<file path="config.mk">
export PLATFORM = ihp-sg13g2
export DESIGN_NAME = fetch_stage
export DESIGN_NICKNAME = d
export VERILOG_FILES = /design/src/rtl/fetch_stage.sv
export SDC_FILE = /design/constraint.sdc
export NUM_CORES = 1
export LEC_CHECK = 0
export BUFFER_PORTS_ARGS = -buffer_cell sg13g2_buf_2
export CAP_MARGIN = 20
export CORE_MARGIN = 20
export CORE_UTILIZATION = 50
export CTS_CLUSTER_SIZE = 4
export DETAILED_ROUTE_END_ITERATION = 7
export HOLD_SLACK_MARGIN = 0.05
export PLACE_DENSITY = 0.84
export SKIP_LAST_GASP = 1
export SLEW_MARGIN = 20
export SYNTH_ARGS = -nofsm -noshare
export SYNTH_HDL_FRONTEND = slang
export SYNTH_SLANG_ARGS = --single-unit
</file>
<file path="constraint.sdc">
create_clock -name clk -period 4.5 [get_ports clk]
set_clock_uncertainty 0.05 [all_clocks]
set_input_delay 0.9 -clock clk [delete_from_list [all_inputs] [get_ports clk]]
set_output_delay 0.9 -clock clk [all_outputs]
set_load 0.03 [all_outputs]
</file>
<file path="src/rtl/fetch_stage.sv">
// Instruction fetch stage: owns the PC, addresses the instruction ROM and presents
// fetched words to decode over valid/ready. Optional counters under FETCH_PERF_EN.
module fetch_stage #(
  parameter int          ROM_DEPTH = 12,
  parameter int          ADDR_W    = 6,
  parameter logic [31:0] RESET_PC  = 32'h0000_0000
) (
  input  logic              clk,
  input  logic              rst,
  output logic [ADDR_W-1:0] rom_addr,
  input  logic [31:0]       rom_data,
  input  logic              br_taken,
  input  logic [31:0]       br_target,
  input  logic              id_ready,
  output logic              if_valid,
  output logic [31:0]       if_instr,
  output logic [31:0]       if_pc,
  output logic [31:0]       if_pc_plus4,
  output logic              halted
`ifdef FETCH_PERF_EN
  ,
  output logic [31:0]       perf_issued,
  output logic [31:0]       perf_stall
`endif
);

  typedef enum logic [1:0] {
    S_FILL,
    S_RUN,
    S_HALT
  } state_e;

  state_e      state_q, state_d;
  logic [31:0] pc_q, pc_d;
  logic        valid_q, valid_d;
  logic [31:0] instr_q, instr_d;
  logic [31:0] ifpc_q, ifpc_d;
  logic [31:0] plus4_q, plus4_d;

  logic slot_free;
  logic in_range;
  logic br_lsb_unused;

  assign slot_free     = !valid_q || id_ready;
  assign in_range      = pc_q[31:2] < 30'(ROM_DEPTH);
  assign br_lsb_unused = ^br_target[1:0];

  // NOTE: every next-state signal takes its hold value first, so no path infers a latch.
  always_comb begin
    state_d = state_q;
    pc_d    = pc_q;
    valid_d = valid_q;
    instr_d = instr_q;
    ifpc_d  = ifpc_q;
    plus4_d = plus4_q;
    if (br_taken) begin
      // Redirect wins over stall and end-of-program; the wrong-path word is dropped.
      pc_d    = {br_target[31:2], 2'b00};
      valid_d = 1'b0;
      state_d = S_RUN;
    end else begin
      unique case (state_q)
        S_FILL: state_d = S_RUN;
        S_RUN: begin
          if (slot_free) begin
            if (in_range) begin
              instr_d = rom_data;
              ifpc_d  = pc_q;
              plus4_d = pc_q + 32'd4;
              valid_d = 1'b1;
              pc_d    = pc_q + 32'd4;
            end else begin
              valid_d = 1'b0;
              state_d = S_HALT;
            end
          end
        end
        S_HALT:  valid_d = 1'b0;
        default: state_d = S_FILL;
      endcase
    end
  end

  // NOTE: clocked state uses non-blocking assignments so all registers update together.
  always_ff @(posedge clk or posedge rst) begin
    if (rst) begin
      state_q <= S_FILL;
      pc_q    <= RESET_PC;
      valid_q <= 1'b0;
      instr_q <= '0;
      ifpc_q  <= '0;
      plus4_q <= '0;
    end else begin
      state_q <= state_d;
      pc_q    <= pc_d;
      valid_q <= valid_d;
      instr_q <= instr_d;
      ifpc_q  <= ifpc_d;
      plus4_q <= plus4_d;
    end
  end

  assign rom_addr    = pc_q[ADDR_W+1:2];
  assign if_valid    = valid_q;
  assign if_instr    = instr_q;
  assign if_pc       = ifpc_q;
  assign if_pc_plus4 = plus4_q;
  assign halted      = (state_q == S_HALT);

`ifdef FETCH_PERF_EN
  logic [31:0] issued_q, stall_q;

  always_ff @(posedge clk or posedge rst) begin
    if (rst) begin
      issued_q <= '0;
      stall_q  <= '0;
    end else begin
      if (valid_q && id_ready)  issued_q <= issued_q + 32'd1;
      if (valid_q && !id_ready) stall_q  <= stall_q + 32'd1;
    end
  end

  assign perf_issued = issued_q;
  assign perf_stall  = stall_q;
`endif

endmodule

</file>
# == After elaboration in Yosys (flattened, before gate mapping) ==
# Index checks and enable logic that the tools add are counted.
# totals
regBits,131
in_bits,68
elab_cells,37
# classes
addsub,1
magnitude_cmp,1
n_eq_ne,5
muxes,12
n_bitwise,1
n_reduce_logical,11
# op_table
op,n
2-to-1 mux 32 bit,4
adder 32 x 3 -> 32 bit (second input constant),1
< comparator 30 x 4 -> 1 bit (second input constant),1
2-to-1 mux 2 bit,3
!= test 3 bit (second input constant),2
one-hot mux 2 bit (3 select lines),1
AND reduction 3 bit,2
nonzero test 2 bit,3
AND reduction 4 bit,1
2-to-1 mux 1 bit,3
nonzero test 3 bit,1
== test 2 x 1 -> 1 bit (second input constant),1
== test 2 bit (second input constant),1
logical NOT 2 bit,1
!= test 2 bit (second input constant),1
one-hot mux 1 bit (2 select lines),1
AND reduction 2 bit,1
logical NOT 1 bit,1
logical OR 1 bit,1
NOT 1 bit,1

# == Depth between registers and ports, before layout ==
# Gate-level depths: netlist of run 1.
# logic_depth
word_depth,5
mapped_depth,9
ltp_nobuf,5

# == Least setup slack after synthesis of run 1 ==
# OpenSTA, ideal clock, no wires.
# synth_timing
path_kind,input -> register
from,input id_ready
to,register instr_q[0] (netlist: if_instr[0])
setup_time_ns,0.122
arrival_ns,1.903
required_ns,4.328
slack_ns,2.425
stages,8
path_buffers,3
cell_sequence,nand2b_1 -> nand3b_1 -> nor4_2 -> and2_1 -> buf_8 -> buf_16 -> buf_16 -> mux2_1
# synth_via
elab_chain_len,2
# synth_lines
item,line,rtl
start: declaration,14,"input logic id_ready,"
logical OR 1 bit,44,assign slot_free = !valid_q || id_ready;
AND reduction 4 bit (no line),--,
end signal: assignment,97,instr_q <= instr_d;
end: declaration,36,"logic [31:0] instr_q, instr_d;"
# No other way between the ends.
# A chain may end at the register's enable or synchronous reset.

# == Final worst setup path of run 1 ==
# layout_timing
from,input id_ready
to,register instr_q[31] (netlist: if_instr[31])
# The elaborated chain is that of the path after synthesis.

==> impl_metrics.ini, run 1 <==
[run_status]
status = finished with violations
violations = max-fanout violations

[route]
wl_um = 17000
drtAntennaViolNets = 0
vias = 3056
drcViolationCount = 0
wl_per_cell_um = 30.64
initialDrtViolationCount = 89
dr.pass1.iters = 4
routed_via_density = 5.506

[cts]
cts_buffer_depth = 3
cts-root-buf = buf_4
postCtsSetupBuffers = 0
cts_resized = 0
holdBufCountCts = 0
h-tree-depth = 5
path_clk_slew_ns = 0.04
tritoncts = built
numCtsBuffers = 49
clock_latency_ns = 0.42
clock-sinks = 125

[setup_path]
reg2reg_slack_ns = 2.35
crit_path_max_fanout = 8
arrival_ns = 2.70
critPathLaunchType = input port
reg2reg_from = pc_q[28]
r2r-end = if_instr[31]
worst-path-buf-inv = 4
crit_family = simple AND/OR/NAND/NOR gates
cp_common_cell = buf_1
endpoint_kind = flop
cp.required_ns = 4.75
path_class = in2reg
slowest_delay_ns = 0.36
crit_slowest_cell = nor4_2
path_cells = buf_2 > nand2b_1 > nand3b_1 > nor4_2 > and2_1 > buf_1 > buf_1 > buf_1 > mux2_1
rr_worst_depth = 8

[placement]
place_ws_ns = 1.610
dp_hpwl_um = 13240
dpl_cell_area_um2 = 10110
gp_congestion = 0.5885
place_inst = 503
io_buffers = 165

[timing]
fin_crit_sh_pct = 54.47
finalHoldViolCount = 0
finalSetupTns_ns = 0
drv_fanout = 1
finalSetupViolations = 0
worst_slew_pin_slew_ns = 0.3640
final_max_slew_viol_count = 0
layout_setup_ws_ns = 2.049
clock.fmax_mhz = 407.9
max-slew-margin-rel_pct = 85.48
rsz0062_at_grt = no
period_needed_ns = 2.451

[min_path]
holdCritPathClass = reg2reg
whs_path_depth = 1
worstHoldEndpoint = if_pc[29]
hp-start = if_pc[29]

[floorplan]
tapcell.inserted = 0
core_area_um2 = 16900
io_pins = 172
rows = 34
die_h_um = 171.9
die_area_um2 = 29540
start_util_pct = 51.44
die-width_um = 171.9

[yosys]
synth_cell_types = 25
postSynthCellCount = 322
synthFlopType = dfrbpq_1
netlist_area_um2 = 8695
synth_comb_area_leader = multiplexers
synth-compound-area-share_pct = 0.6465
synth-xor-area-share_pct = 0.6678
ys_warn_count = 1
synthMuxAreaShare_pct = 13.77
ys_seq_area_share_pct = 70.43
synth_seq_cells = 125
synth.avg_cell_area_um2 = 27.00
synth-simple-area-share_pct = 9.662

[run]
max-cap-violations = 0

[finish]
utilization_pct = 64.99
design_area_um2 = 10980
fillers = 777
multi_input_area_um2 = 2152
register_area_um2 = 6124
fin_nets = 622
fin_cells = 555
diodes = 0
syn_to_final_growth_pct = 26.34
drive_gt1_share_pct = 38.92

[power]
leakagePower_nw = 451.9
p_per_area_nw_per_um2 = 224.6
peakVddDrop_mv = 2.612

[global_routing]
grt_pass1_vias = 3464
track_usage_pct = 7.741
grt_first_pass_wirelength_um = 25230
grt_max_degree = 17
grt_overflow = 0
antenna_found_initial = 0
==> worst reg2reg max path, stage delays in order (launching register included) <==
cell and delay, ns:
dfrbpq_1 0.19, nor4_1 0.19, nand3_1 0.18, nor4_2 0.32, and2_1 0.26, buf_1 0.21, buf_1 0.20, buf_1 0.24
mux2_1 0.21
==> Yosys cell counts (2+ instances only) <==
cell / count / area share [%]
nor4_1: 5 / 0.63
buf_1: 14 / 1.2
nor2b_1: 52 / 5.4
dfrbpq_1: 125 / 70
nor2_1: 3 / 0.25
inv_1: 5 / 0.31
nor4_2: 2 / 0.50
nand2_1: 8 / 0.67
a21oi_1: 2 / 0.21
o21ai_1: 3 / 0.31
and2_1: 2 / 0.21
mux2_1: 66 / 14
nand2b_1: 2 / 0.21
xnor2_1: 3 / 0.50
nand3b_1: 3 / 0.44
buf_8: 2 / 0.54
nor3_1: 4 / 0.42
nand4_1: 2 / 0.25
nand3_1: 5 / 0.52
buf_2: 6 / 0.63
buf_16: 4 / 2.1
==> logic make-up (layout without fill, tap and decap cells) <==
group / Yosys count / count (layout)
flops: 125 / 125
simple gates: 89 / 89
mux: 66 / 66
buf+inv: 31 / 261
compound gates: 6 / 6
xor+xnor: 4 / 4
other cells: 1 / 4
==> how the worst max path moves through the flow <==
stage                  start           end  slack [ns]  cells past startpoint
floorplan                rst   if_instr[0]        1.20                      1
global placement    id_ready  if_instr[29]        1.71                      9
detailed placement  id_ready  if_instr[11]        1.61                      9
CTS                 id_ready  if_instr[11]        2.05                      9
global route        id_ready   if_instr[7]        1.92                      9
finish              id_ready  if_instr[31]        2.05                      9
==> layout make-up <==
cell class | instances | area share (%)
timing repair buffer | 204 | 16.20
clock buffer | 49 | 7.796
inverter | 5 | 0.2478
sequential | 125 | 55.75
multi-input combinational | 165 | 19.59
tie | 4 | 0.2643
clock inverter | 3 | 0.1487
==> power by group <==
part	internal, mW	total [mW]	switching, mW
combinational	0.0417	0.0887	0.0470
clock	0.528	0.840	0.312
sequential	1.53	1.54	0.0120
==> layer usage <==
layer   up-vias  track usage (%)  wire [um]
Metal1     1641                -          -
Metal2     1404            18.87       9257
Metal3       11            12.76       7703
Metal4        0                0         44
Metal5        -                0          0
==> stage by stage <==
stage / power (mW) / hold WS [ns]
4_1_cts: 2.476 / 0.2267
3_3_place_gp: 1.637 / 0.2142
3_5_place_dp: 1.642 / 0.2158
2_1_floorplan: 1.610 / 0.2183
5_1_grt: 2.539 / 0.2348
6_report: 2.467 / 0.2241
==> sequential cells by signal (all words and copies together), names as in the netlist <==
name / flops
if_instr: 32
if_pc: 30
if_pc_plus4: 30
if_valid: 1
pc_q: 30
state_q: 2
==> placed cells by master, fill, tap and decap left out, drive strengths merged <==
cell | Yosys | layout
and2 | 2 | 2
mux2 | 66 | 66
a21oi | 2 | 2
nor2b | 52 | 52
nand3 | 5 | 5
a22oi | 1 | 1
inv | 5 | 8
and3 | 1 | 1
nand2b | 2 | 2
nor3 | 4 | 4
nand3b | 3 | 3
o21ai | 3 | 3
xor2 | 1 | 1
nand4 | 2 | 2
nor2 | 3 | 3
buf | 26 | 253
tielo | 1 | 4
nand2 | 8 | 8
dfrbpq | 125 | 125
xnor2 | 3 | 3
nor4 | 7 | 7
Note: power is estimated with default switching activity, not from simulation.
==> run 2: changes to the inputs <==
==> constraint.sdc (replaced) <==
create_clock -name clk -period 2.35 [get_ports clk]
set_clock_uncertainty 0.05 [all_clocks]
set_input_delay 0.47 -clock clk [delete_from_list [all_inputs] [get_ports clk]]
set_output_delay 0.47 -clock clk [all_outputs]
set_load 0.03 [all_outputs]
==> impl_metrics.ini, run 2 (synthesis results as in run 1) <==
[run_status]
status = finished with violations
violations = max-fanout violations

[route]
wl_per_cell_um = 29.64
vias = 3044
initialDrtViolationCount = 102
dr.pass1.iters = 4
wl_um = 16690
drcViolationCount = 0
drtAntennaViolNets = 0
routed_via_density = 5.407

[setup_path]
path_class = reg2reg
endpoint_kind = flop
arrival_ns = 1.93
path_cells = nor4_1 > nand3_1 > nor4_2 > and2_1 > buf_4 > buf_1 > buf_1 > nor2b_1
cp_common_cell = buf_1
crit_slowest_cell = and2_1
critPathLaunchType = flop
slowest_delay_ns = 0.23
crit_path_max_fanout = 7
cp.required_ns = 2.59

[timing]
finalSetupTns_ns = 0
finalHoldViolCount = 0
worst_slew_pin_slew_ns = 0.2293
fin_crit_sh_pct = 71.90
finalSetupViolations = 0
clock.fmax_mhz = 591.8
final_max_slew_viol_count = 0
drv_fanout = 1
period_needed_ns = 1.690
whs_ns = 0.1846
max-slew-margin-rel_pct = 90.85
rsz0062_at_grt = no

[global_routing]
grt_max_degree = 17
grt_pass1_vias = 3448
grt_overflow = 0
antenna_found_initial = 0
grt_first_pass_wirelength_um = 24980
track_usage_pct = 7.615

[placement]
io_buffers = 165
dp_hpwl_um = 13070
gp_congestion = 0.5641
place_inst = 511

[finish]
utilization_pct = 65.41
syn_to_final_growth_pct = 27.17
largest_register_ffs = 32
layout_common_cells = buf_2, dfrbpq_1, mux2_1
fin_nets = 630
layout_commonest_cell = buf_2
fillers = 758
drive_gt1_share_pct = 39.25
diodes = 0
fin_cells = 563

[floorplan]
rows = 34
tapcell.inserted = 0
io_pins = 172
die_h_um = 171.9
die_area_um2 = 29540
start_util_pct = 51.44
die-width_um = 171.9
core_area_um2 = 16900

[cts]
path_clk_slew_ns = 0.04
cts-root-buf = buf_4
clock_latency_ns = 0.41
cts_buffer_depth = 3
tritoncts = built
numCtsBuffers = 49
holdBufCountCts = 0
cts_resized = 0
clock-sinks = 125
postCtsSetupBuffers = 0
h-tree-depth = 5

[power]
leakagePower_nw = 453.0
p_per_area_nw_per_um2 = 426.6
peakVddDrop_mv = 4.316

[min_path]
holdCritPathClass = in2reg

[run]
max-cap-violations = 0
## run 2: cell types whose count changed in the layout (fill, tap and decap cells not counted), sizes merged
cell  change
buf       +8
## run 2: through the flow
step                power, mW  cell area [um2]  worst slack, ns
finish                  4.717            11060           0.6603
global route            4.865            11060           0.4879
CTS                     4.746            11060           0.6562
detailed placement      3.143            10180           0.4021
global placement        3.136            10180           0.4589
floorplan               3.072             8718           0.5265
## run 2: cell type report
class / count / area, um2 / share of cell area [%]
sequential: 125 / 6124 / 55.38
multi-input combinational: 165 / 2152 / 19.46
timing repair buffer: 212 / 1851 / 16.74
clock buffer: 49 / 856.4 / 7.745
inverter: 5 / 29.03 / 0.2626
tie: 4 / 29.03 / 0.2626
clock inverter: 3 / 16.33 / 0.1477
## run 2: worst paths after layout
check | start | end | slack [ns] | cells after the start
worst max-delay path | pc_q[27] | if_pc[9] | 0.66 | 8
worst min-delay path | br_taken | if_valid | 0.18 | 2
worst max register to register | pc_q[27] | if_pc[9] | 0.66 | 8
worst min register to register | if_pc[25] | if_pc[25] | 0.22 | 1
max in group asynchronous | rst | pc_q[12] | 1.33 | 5
min in group asynchronous | rst | if_pc[25] | 0.39 | 3
## run 2: per-layer routing
metal | global-route usage [%] | routed length (um) | vias to the layer above
Metal1 | - | - | 1664
Metal2 | 18.86 | 9104 | 1358
Metal3 | 12.33 | 7489 | 22
Metal4 | 0 | 92 | 0
Metal5 | 0 | 0 | -
## run 2: power by group
| part | internal [mW] | total, mW | switching [mW] |
|---|---|---|---|
| registers | 2.92 | 2.95 | 0.0243 |
| logic | 0.0804 | 0.166 | 0.0859 |
| clock network | 1.01 | 1.60 | 0.593 |
| total | 4.01 | 4.72 | 0.703 |
## run 2: worst max-delay path, delay by kind of cell (launching register included)
kind                   cells  cell delay [ns]
DFF                        1             0.19
buffers and inverters      3             0.52
and+or+nand+nor            5             0.82
==> run 3: changes to the inputs <==
--- a/config.mk
+++ b/config.mk
@@ -5,6 +5,7 @@
 export SDC_FILE = /design/constraint.sdc
 export NUM_CORES = 1
 export LEC_CHECK = 0
+export ABC_AREA = 1
 export BUFFER_PORTS_ARGS = -buffer_cell sg13g2_buf_2
 export CAP_MARGIN = 20
 export CORE_MARGIN = 20
@@ -12,7 +13,7 @@
 export CTS_CLUSTER_SIZE = 4
 export DETAILED_ROUTE_END_ITERATION = 7
 export HOLD_SLACK_MARGIN = 0.05
-export PLACE_DENSITY = 0.84
+export PLACE_DENSITY = 0.82
 export SKIP_LAST_GASP = 1
 export SLEW_MARGIN = 20
 export SYNTH_ARGS = -nofsm -noshare
==> constraint.sdc (replaced) <==
create_clock -name clk -period 1.6 [get_ports clk]
set_clock_uncertainty 0.05 [all_clocks]
set_input_delay 0.32 -clock clk [delete_from_list [all_inputs] [get_ports clk]]
set_output_delay 0.32 -clock clk [all_outputs]
set_load 0.03 [all_outputs]
==> impl_metrics.ini, run 3 <==
[route]
drcViolationCount = 0
wl_metal3_um = 9584
wl_um = 22190
metal4_length_um = 592
drt-metal2-wl_um = 12000
drtAntennaViolNets = 0
initialDrtViolationCount = 151
dr.pass1.iters = 4
wl_per_cell_um = 29.91
vias = 4223
routed_via_density = 5.691

[global_routing]
grt_max_degree = 17
track_usage_pct = 9.339
antenna_found_initial = 0
grt_first_pass_wirelength_um = 33240
grt_overflow = 0
grt_pass1_vias = 4533

[setup_path]
crit_slowest_cell = dfrbpq_1
cp.required_ns = 1.79
slowest_delay_ns = 0.23
critPathLaunchType = flop
critPathCapture = if_pc[27]
critPathLaunch = pc_q[4]
arrival_ns = 1.58
rr_worst_depth = 11
endpoint_kind = flop
r2r-end = if_pc[27]
path_class = reg2reg
path_cells = nand2_2 > nand2_1 > nor2_1 > nand2_1 > nor2_2 > nand3_1 > buf_4 > inv_8 > buf_1 > buf_1 > nor2b_1
reg2reg_slack_ns = 0.21
crit_path_max_fanout = 8
reg2reg_from = pc_q[4]

[run_status]
violations = max-fanout violations
status = finished with violations

[power]
p_switching_mw = 1.507
internal-power_mw = 7.419
leakagePower_nw = 499.8
peakVddDrop_mv = 6.885
p_seq_share_pct = 48.9
finalPower_mw = 8.926
p_comb_share_pct = 4.1
switching_share_pct = 16.88
p_clk_share_pct = 47.1
p_per_area_nw_per_um2 = 698.7

[timing]
period_needed_ns = 1.387
finalSetupViolations = 0
finalHoldViolCount = 0
fin_crit_sh_pct = 86.72
worst_slew_pin_slew_ns = 0.2498
finalSetupTns_ns = 0
final_max_slew_viol_count = 0
drv_fanout = 1
clock.fmax_mhz = 720.7
max-slew-margin-rel_pct = 90.04
whs_ns = 0.07896
rsz0062_at_grt = no

[yosys]
yosysTopAreaCell = dfrbpq_1
synth.most_common_cell = dfrbpq_1
ys_seq_area_share_pct = 63.04
ys_warn_count = 1
synth_top_area_share_pct = 63.04
synthTopCellsByArea = dfrbpq_1, nand2_2, nand2_1
synth_cell_types = 22
synth.avg_cell_area_um2 = 19.78
netlist_area_um2 = 9714
synth_seq_cells = 125
synthFlopType = dfrbpq_1
synth_common_cells = dfrbpq_1, nand2_2, nand2_1, nor2b_1, nand4_1
postSynthCellCount = 491

[finish]
layout_common_cells = buf_2, dfrbpq_1, nand2_2
layout_commonest_cell = buf_2
largest_register_ffs = 32
fin_nets = 809
design_area_um2 = 12780
drive_gt1_share_pct = 43.13
diodes = 0
syn_to_final_growth_pct = 31.51

[cts]
cts-root-buf = buf_8
clock-sinks = 125
path_clk_slew_ns = 0.02
clock_latency_ns = 0.36
numCtsBuffers = 49
cts_buffer_depth = 3
h-tree-depth = 5
tritoncts = built
holdBufCountCts = 0

[floorplan]
die_area_um2 = 32180
core_area_um2 = 18940
rows = 36
io_pins = 172
die_h_um = 179.4
die-width_um = 179.4
tapcell.inserted = 0
start_util_pct = 51.28

[min_path]
holdCritPathClass = in2reg

[placement]
dpl_cell_area_um2 = 11230
io_buffers = 165
gp_congestion = 0.5521
dp_hpwl_um = 16240

[run]
max-cap-violations = 0
-- run 3: cell count changes after synthesis, sizes merged, moves of 7 or more --
cell,change
buf,+18
nand4,+38
nand3,+27
mux2,-64
nor2,+16
nand2,+147
nor4,-7
-- run 3: cell families (layout without fill, tap and decap cells) --
group / after synthesis / in the layout / synth area share (%)
simple gates: 306 / 306 / 29.29
mux: 2 / 2 / 0.3736
buf+inv: 50 / 298 / 6.462
flops: 125 / 125 / 63.04
other cells: 1 / 4 / 0.07471
xor+xnor: 2 / 2 / 0.2988
compound gates: 5 / 5 / 0.4669
-- run 3: what timing repair did --
action / 4_1_cts / 5_1_grt
gates resized for setup: 0 / 2
setup buffers: 0 / 2
setup endpoints to repair: 0 / 40
hold endpoints to repair: 0 / 0
-- run 3: how the worst min path moves through the flow --
stage               startpoint               to  slack (ns)  cells past startpoint
2_1_floorplan         pc_q[11]         pc_q[11]        0.22                      2
4_1_cts          br_target[25]         pc_q[25]        0.06                      3
6_report         br_target[25]         pc_q[25]        0.08                      3
3_3_place_gp   if_pc_plus4[27]  if_pc_plus4[27]        0.21                      1
5_1_grt           rom_data[10]     if_instr[10]        0.05                      3
3_5_place_dp         if_pc[15]        if_pc[15]        0.22                      1
-- run 3: final cells by class --
class	instances	area, um2
Clock buffer	49	1504
Multi-Input combinational cell	315	2959
Sequential cell	125	6124
Tie cell	4	29.03
Inverter	6	50.80
Clock inverter	3	16.33
Fill cell	845	6167
Timing Repair Buffer	240	2092
-- run 3: critical path, delay by kind of cell, from the launching register on --
kind	cells	cell delay, ns
flops	1	0.23
buf+inv	4	0.44
simple gates	7	0.56
-- run 3: per-stage QoR --
step | setup slack, ns | instances | util (%)
floorplan | 0.4744 | 494 | -
global placement | 0.1138 | 686 | 59.23
detailed placement | 0.07447 | 688 | 59.31
CTS | 0.06127 | 740 | 67.34
global route | 0.07382 | 742 | 67.44
finish | 0.2125 | 742 | 67.44
-- run 3: power by group through the flow --
stage	combinational [mW]	sequential, mW	clock [mW]
6_report	0.363	4.36	4.20
3_3_place_gp	0.344	4.39	0
5_1_grt	0.399	4.37	4.37
2_1_floorplan	0.212	4.38	0
3_5_place_dp	0.360	4.39	0
4_1_cts	0.363	4.36	4.21
-- run 3: per-layer routing --
layer	vias up	part of all wire (%)	track usage (%)
Metal5	-	0.063	0
Metal1	2189	-	-
Metal4	3	2.7	0.09947
Metal3	105	43	14.24
Metal2	1926	54	24.14
